==> src/rtl/branch_resolve_unit.sv <==
// -----------------------------------------------------------------------------
// branch_resolve_unit
//
// Purpose:
//   Multi-slot branch resolution stage. Keeps the EQ/GT flags written by
//   compare ops, resolves up to NUM_SLOTS branches per cycle (oldest slot
//   wins), issues a registered one-cycle PC redirect to fetch, and then holds
//   br_ready low for FLUSH_CYCLES cycles while wrong-path work drains.
//
// Optional feature macro: BRANCH_PREDICT_EN
//   When defined, an extra input br_pred_taken is present. A slot redirects
//   only when it was mispredicted: taken and predicted not-taken redirects to
//   the target, and not-taken but predicted taken redirects to br_pc+1.
//   When undefined, every taken branch redirects to its target.
//
// Ports:
//   clk, rst_n               clock (rising edge), async active-low reset
//   cmp_valid/cmp_eq/cmp_gt  compare result; loads the flags at this edge
//   br_valid/br_uncond/
//   br_beq/br_bgt            per-slot branch present and branch type bits
//   br_target, br_pc         per-slot target and branch PC, slot i at [i*PC_W +: PC_W]
//   br_pred_taken            per-slot prediction (BRANCH_PREDICT_EN only)
//   br_ready                 unit accepts branches this cycle
//   redirect_valid           one-cycle pulse: fetch loads redirect_pc
//   redirect_pc/_slot        new fetch PC and the slot that caused it
//   flush_younger            one-cycle pulse: slots younger than the winner
//   flag_eq/flag_gt          current flags register
//   taken_count              saturating count of taken branches
//
// Handshake: a branch in slot i is consumed only in a cycle where
//   br_valid[i] and br_ready are both high; branches presented while
//   br_ready is low are dropped (the front end is squashing them anyway).
// -----------------------------------------------------------------------------
module branch_resolve_unit #(
  parameter int PC_W         = 16,
  parameter int NUM_SLOTS    = 2,
  parameter int FLUSH_CYCLES = 2,
  parameter int CNT_W        = 16,
  localparam int SLOT_W      = (NUM_SLOTS > 1) ? $clog2(NUM_SLOTS) : 1
) (
  input  logic                      clk,
  input  logic                      rst_n,
  input  logic                      cmp_valid,
  input  logic                      cmp_eq,
  input  logic                      cmp_gt,
  input  logic [NUM_SLOTS-1:0]      br_valid,
  input  logic [NUM_SLOTS-1:0]      br_uncond,
  input  logic [NUM_SLOTS-1:0]      br_beq,
  input  logic [NUM_SLOTS-1:0]      br_bgt,
  input  logic [NUM_SLOTS*PC_W-1:0] br_target,
  input  logic [NUM_SLOTS*PC_W-1:0] br_pc,
`ifdef BRANCH_PREDICT_EN
  input  logic [NUM_SLOTS-1:0]      br_pred_taken,
`endif
  output logic                      br_ready,
  output logic                      redirect_valid,
  output logic [PC_W-1:0]           redirect_pc,
  output logic [SLOT_W-1:0]         redirect_slot,
  output logic [NUM_SLOTS-1:0]      flush_younger,
  output logic                      flag_eq,
  output logic                      flag_gt,
  output logic [CNT_W-1:0]          taken_count
);

  localparam int FC_W = $clog2(FLUSH_CYCLES + 1);

  typedef enum logic {IDLE = 1'b0, FLUSH = 1'b1} state_t;

  state_t            state_q, state_d;
  logic [FC_W-1:0]   cnt_q, cnt_d;

  logic [NUM_SLOTS-1:0] taken;
  logic [NUM_SLOTS-1:0] redir;
  logic                 have_win;
  logic [SLOT_W-1:0]    win_idx;
  logic [PC_W-1:0]      win_pc;
  logic [NUM_SLOTS-1:0] flush_mask;
  logic                 count_inc;

  assign br_ready = (state_q == IDLE);

  // Flags: a compare in the same cycle as a branch is not seen by it,
  // because resolution below reads the registered flags.
  always_ff @(posedge clk or negedge rst_n) begin
    if (!rst_n) begin
      flag_eq <= 1'b0;
      flag_gt <= 1'b0;
    end else if (cmp_valid) begin
      flag_eq <= cmp_eq;
      flag_gt <= cmp_gt;
    end
  end

  // Resolution and winner selection.
  always_comb begin
    taken      = '0;
    redir      = '0;
    have_win   = 1'b0;
    win_idx    = '0;
    win_pc     = '0;
    flush_mask = '0;
    count_inc  = 1'b0;

    for (int i = 0; i < NUM_SLOTS; i++) begin
      taken[i] = br_valid[i] & br_ready &
                 (br_uncond[i] | (br_beq[i] & flag_eq) | (br_bgt[i] & flag_gt));
`ifdef BRANCH_PREDICT_EN
      redir[i] = br_valid[i] & br_ready & (taken[i] ^ br_pred_taken[i]);
`else
      redir[i] = taken[i];
`endif
    end

    // Descending scan so the lowest (oldest) redirecting slot is left last.
    for (int i = NUM_SLOTS - 1; i >= 0; i--) begin
      if (redir[i]) begin
        have_win = 1'b1;
        win_idx  = SLOT_W'(i);
      end
    end

    for (int i = 0; i < NUM_SLOTS; i++) begin
      if (have_win && (SLOT_W'(i) == win_idx)) begin
        if (taken[i]) win_pc = br_target[i*PC_W +: PC_W];
        else          win_pc = br_pc[i*PC_W +: PC_W] + PC_W'(1);  // wraps modulo 2^PC_W
      end
      flush_mask[i] = have_win && (i > int'(win_idx));
    end

`ifdef BRANCH_PREDICT_EN
    // Count an actual taken branch among the slots that really execute:
    // everything up to and including the winner, or all slots if none redirects.
    for (int i = 0; i < NUM_SLOTS; i++) begin
      if (taken[i] && (!have_win || (i <= int'(win_idx)))) count_inc = 1'b1;
    end
`else
    count_inc = have_win;
`endif
  end

  // FSM next state: FLUSH lasts exactly FLUSH_CYCLES cycles.
  always_comb begin
    state_d = state_q;
    cnt_d   = cnt_q;
    case (state_q)
      IDLE: begin
        if (have_win) begin
          state_d = FLUSH;
          cnt_d   = FC_W'(FLUSH_CYCLES);
        end
      end
      FLUSH: begin
        if (cnt_q <= FC_W'(1)) begin
          state_d = IDLE;
          cnt_d   = '0;
        end else begin
          cnt_d = cnt_q - FC_W'(1);
        end
      end
      default: begin
        state_d = IDLE;
        cnt_d   = '0;
      end
    endcase
  end

  always_ff @(posedge clk or negedge rst_n) begin
    if (!rst_n) begin
      state_q <= IDLE;
      cnt_q   <= '0;
    end else begin
      state_q <= state_d;
      cnt_q   <= cnt_d;
    end
  end

  // Registered redirect; pc/slot hold their last value between redirects.
  always_ff @(posedge clk or negedge rst_n) begin
    if (!rst_n) begin
      redirect_valid <= 1'b0;
      redirect_pc    <= '0;
      redirect_slot  <= '0;
      flush_younger  <= '0;
      taken_count    <= '0;
    end else begin
      redirect_valid <= have_win;
      flush_younger  <= flush_mask;
      if (have_win) begin
        redirect_pc   <= win_pc;
        redirect_slot <= win_idx;
      end
      if (count_inc && (taken_count != {CNT_W{1'b1}})) begin
        taken_count <= taken_count + CNT_W'(1);
      end
    end
  end

endmodule

==> config.mk <==
export PLATFORM = ihp-sg13g2
export DESIGN_NAME = branch_resolve_unit
export DESIGN_NICKNAME = d
export VERILOG_FILES = /design/src/rtl/branch_resolve_unit.sv
export SDC_FILE = /design/constraint.sdc
export NUM_CORES = 1
export LEC_CHECK = 0
export CAP_MARGIN = 20
export CORE_MARGIN = 20
export CORE_UTILIZATION = 55
export CTS_CLUSTER_SIZE = 6
export DETAILED_ROUTE_END_ITERATION = 6
export DONT_BUFFER_PORTS = 1
export GPL_TIMING_DRIVEN = 0
export PLACE_DENSITY_LB_ADDON = 0.2
export SETUP_SLACK_MARGIN = 0.15
export SLEW_MARGIN = 20
export SYNTH_ARGS = -nofsm -noshare
export SYNTH_HDL_FRONTEND = slang
export SYNTH_SLANG_ARGS = --single-unit
==> constraint.sdc <==
create_clock -name clk -period 1.8 [get_ports clk]
set_input_delay 0.27 -clock clk [delete_from_list [all_inputs] [get_ports clk]]
set_output_delay 0.27 -clock clk [all_outputs]
set_load 0.005 [all_outputs]
# Word-level counts from Yosys, hierarchy flattened
# Cells that the tools add are included.
op_classes:
  n_addsub: 4
  order_cmp: 2
  eq_ne: 2
  n_mux: 13
  bitwise: 14
  n_reduce_logical: 4
op_table:
  columns: ["cell", "count"]
  rows:
  - ["16-bit 2-to-1 mux", 4]
  - ["16-bit by 1-bit adder with 16-bit output (second input constant)", 3]
  - ["16-bit inequality test (second input constant)", 1]
  - ["1-bit bitwise AND", 8]
  - ["1-bit 2-to-1 mux", 5]
  - ["1-bit logical AND", 4]
  - ["2-bit 2-to-1 mux", 2]
  - ["1-bit OR", 4]
  - ["2-bit case mux with 2 select lines", 1]
  - ["2-bit by 1-bit <= comparator with 1-bit output (second input constant)", 1]
  - ["2-bit by 1-bit inequality test with 1-bit output (second input constant)", 1]
  - ["1-bit inverter", 2]
  - ["1-bit case mux with 2 select lines", 1]
  - ["2-bit by 1-bit subtractor with 2-bit output (second input constant)", 1]
  - ["1-bit greater-than comparator (first input constant)", 1]
totals:
  regBits: 40
  input_bits: 77
  out_inout_bits: 39
  wordCells: 48

# Depth between registers and ports, before layout
depth:
  depth_word: 10
  mapped_depth: 8

# Least setup slack after synthesis
# No wires, ideal clock.
synth_path:
  path_kind: "input -> register"
  start: "input port br_bgt[0]"
  end: "register taken_count[6]"
  setup_ps: 128
  t_arrival_ps: 957
  slack_ps: 716
  path_stages: 8
  n_path_buf: 2
  path_cell_list: "a221oi_1 > nor3_2 > buf_8 > nor2_2 > inv_4 > buf_8 > nand4_1 > xnor2_1"
synth_between:
  elab_chain_len: 5
synth_lines:
  columns: ["element", "line", "rtl"]
  rows:
  - ["from (decl)", "49", "input logic [NUM_SLOTS-1:0] br_bgt,"]
  - ["1-bit bitwise AND", "106", "(br_uncond[i] | (br_beq[i] & flag_eq) | (br_bgt[i] & flag_gt));"]
  - ["1-bit OR", "106", null]
  - ["1-bit bitwise AND", "105", "taken[i] = br_valid[i] & br_ready &"]
  - ["1-bit 2-to-1 mux", "116", "if (redir[i]) begin"]
  - ["1-bit logical AND", "192", "if (count_inc && (taken_count != {CNT_W{1'b1}})) begin"]
  - ["to (signal assigned)", "193", "taken_count <= taken_count + CNT_W'(1);"]
  - ["to (decl)", "62", "output logic [CNT_W-1:0] taken_count"]
# Every way passes these cells.
# A chain may end at the register's enable or synchronous reset.

# Worst setup path in the final report
layout_path:
  start: "register flag_eq"
  end: "register redirect_pc[13]"
layout_between:
  word_cells_on_any_way: 18
  cone_classes: "7 x mux; 9 x bitwise; 2 x reduce/logical"
layout_rtl:
  columns: ["element", "line", "rtl"]
  rows:
  - ["from (decl)", "60", "output logic flag_eq,"]
  - ["from (signal assigned)", "89", "flag_eq <= cmp_eq;"]
  - ["1-bit bitwise AND", "106", null]
  - ["1-bit OR (2 in a row)", "106", null]
  - ["1-bit bitwise AND", "105", null]
  - ["1-bit 2-to-1 mux", "116", null]
  - ["1-bit 2-to-1 mux *", "116", null]
  - ["via count_inc", "78", "logic count_inc;"]
  - ["1-bit logical AND", "123", "if (have_win && (SLOT_W'(i) == win_idx)) begin"]
  - ["16-bit 2-to-1 mux (2 in a row)", "123", null]
  - ["to (signal assigned)", "189", "redirect_pc <= win_pc;"]
  - ["to (decl)", "57", "output logic [PC_W-1:0] redirect_pc,"]
# The timed path passes the listed nets; every way through them passes the cells marked *.

==> run metrics <==
clock tree buffer depth 2; Metal3 Routed Length ~2.7 mm; Final Max Tran Viols 0; Startpoint Class register; post-DR wirelength/cell roughly 39 um; most frequent cells in the layout dfrbpq_1 (40), mux2_1 (36), xnor2_1 (13); largest net degree at the start of global routing 41; top post-synthesis cells by area dfrbpq_1 (58%), mux2_1 (19%), xnor2_1 (5.5%), buf_8 (2.8%), nand4_1 (2.2%); mapped cell area 0.00341 mm^2; leading cell type in the layout, fill and taps excluded dfrbpq_1; flops & latches, synth 40; Placer Congestion 0.551; unrepaired setup endpoints after global routing no; drc violations 0; TritonCTS Buffers 9; Warnings, synthesis 1; pins over their fanout limit 0; well-tap cell count 0; fillers roughly 290; FF-to-FF End redirect_pc[13]; area of the die ~0.014 mm^2; Tot GR Track Use 6.47%; skew final a little under 0.004 ns; I/O Pins between 100 and 150; post-synth top area share 57.5%; clock-pin slew of the registers on the worst-case setup and hold paths roughly 0.040 ns; most frequent CP cell buf_8; initial antenna violation count 0; WP data arrival between 1.5 and 2 ns; critical path depth 9; f_max 669 MHz; status complete, no violations; Bufs and invs on worst path 5; Tmin final 1.50 ns; Hold WC Path Type input port to asynchronous set/reset pin; leakage 0.168 uW; CP Max Fanout 8; n_diodes 0; leading area contributor after synthesis dfrbpq_1; total negative setup slack 0 ns; fraction of layout cells with a size suffix above 1 13.7%; crit-path cells a221oi_1 > nor3_2 > buf_8 > buf_2 > nor2_2 > inv_4 > buf_8 > buf_1 > mux2_1; initial DRC count 51; clock network fraction of design power 13.7%; Rows 20; Worst VDD drop 24900 uV; H-tree levels 3; FF-to-FF path depth 9; slowest CP cell dfrbpq_1; post-synth net total 223; worst skew pair latency about 0.22 ns; HPWL Detailed slightly above 5 mm; sequential share of power 67.9%; post-route ant nets 0; initial core utilization between 50% and 60%; Vias 1108; slowest stage delay, CP 0.22 ns; WS Path Type register to register; vias in the first global route 1225; Sw Share 20.1%; Mapped Cells ~150; Die H ~120 um; FF-to-FF Start flag_eq; Post-CTS Setup Inserts 0; final-report hold violation count 0; Power Total approximately 2600 uW; Area growth, synth to finish 5.27%; combinational share of power 18.4%; synthesized area per cell 23.3 um^2; Tcrit/Tclk final 83.1%; reg-to-reg setup timing slack 0.30 ns; Pwr Density around 740 mW/mm^2; Setup Viol. Count Final 0; worst endpoint required time 1.91 ns; Worst path top cell family by delay buffers and inverters; first-pass GRT wire length 9.48 mm; worst-margin pin slew 0.219 ns; CTS Sinks 40; core area between 0.005 and 0.006 mm^2; PortBufs 0; Post-CTS Hold Fix Bufs 0; chip width 119 um; First-pass DRT Iterations 4; Vias/cell 6.88; Metal4 routed WL 33 um; post-synthesis sequential area ratio 57.5%; net switching power ~530 uW; Worst Setup End Kind register; Cell variety after synth 25; WL final 6.27 mm; global route overflow 0; Slew HR 91.3%; root buf cell buf_4; Worst setup startpoint flag_eq; TritonCTS clock tree done; number of max-cap violations 0; crit path to redirect_pc[13]; wire length on Metal2 3.56 mm; cell internal pwr approximately 2100 uW; # nets final between 200 and 250
-- what timing repair did --
action                                  4_1_cts  5_1_grt
pin swaps                                     0        1
endpoints found under the setup margin        8        3
gates resized for setup                       1        2
endpoints found under the hold margin         0        0
-- worst reg2reg max path: stages, from the launching register on --
cell and delay, ns:
dfrbpq_1 0.22, a221oi_1 0.19, nor3_2 0.07, buf_8 0.08
buf_2 0.14, nor2_2 0.17, inv_4 0.07, buf_8 0.08
buf_1 0.17, mux2_1 0.18
-- kinds of logic after synthesis --
family | Yosys count | share of synthesized area, %
simple gates | 38 | 10.8
compound gates | 5 | 1.81
other cells | 1 | 0.213
buf+inv | 13 | 4.95
flops | 40 | 57.5
xor+xnor | 13 | 5.54
mux | 36 | 19.2
-- worst min-delay path by stage --
stage / end / slack [ns] / cells past startpoint
floorplan: cnt_q[1] / 0.26 / 2
finish: taken_count[7] / 0.15 / 0
global route: taken_count[7] / 0.13 / 0
global placement: cnt_q[1] / 0.27 / 2
detailed placement: cnt_q[1] / 0.29 / 2
CTS: taken_count[7] / 0.15 / 0
-- sequential cells by signal, indices dropped and copies added (netlist names) --
signal,cells
taken_count,16
flag_eq,1
redirect_slot,1
cnt_q,2
redirect_pc,16
flag_gt,1
state_q,1
redirect_valid,1
flush_younger,1
-- stage by stage --
stage	util, %	setup slack (ns)	cells	instance area [um^2]	hold WS [ns]
2_1_floorplan	-	0.716	146	3410	0.263
3_3_place_gp	57.6	0.621	146	3410	0.274
3_5_place_dp	58.3	0.0915	152	3450	0.287
4_1_cts	60.6	0.223	161	3580	0.151
5_1_grt	60.6	0.182	161	3590	0.129
6_report	60.6	0.304	161	3590	0.147
-- cells in the mapped netlist --
cell / count
inv_4: 1
nor2b_2: 1
a21o_1: 1
buf_1: 1
a221oi_1: 2
inv_1: 5
nor3_2: 1
buf_4: 2
dfrbpq_1: 40
nand2_1: 6
buf_8: 4
nand2b_1: 1
and4_1: 2
o21ai_1: 1
nor2_2: 1
xnor2_1: 13
nor3_1: 2
and2_1: 5
nand3_1: 8
mux2_1: 36
nand4_1: 7
a22oi_1: 1
or2_1: 2
tielo: 1
nor2_1: 2
-- metal layers --
layer   part of all wire (%)  track usage, %
Metal4                  0.53               0
Metal2                    57            17.4
Metal3                    43            9.48
Metal5                     0               0
-- layout make-up --
cell class              count  area, um^2  area share (%)
plain buffers               7         131            3.64
flip-flops and latches     40        1960            54.7
clock buffers               9         131            3.64
inverters                   6        38.1            1.06
repair buffers              6        49.0            1.37
tie cells                   1        7.26           0.202
multi-input cells          92        1270            35.4
-- power groups by stage --
stage	Sequential (uW)	Clock, uW	Combinational (uW)
after floorplan	1730	0	410
after global placement	1810	0	451
after detailed placement	1820	0	487
after CTS	1810	370	489
after global routing	1820	399	532
final	1790	360	485
Power figures use the tool's default switching activity.
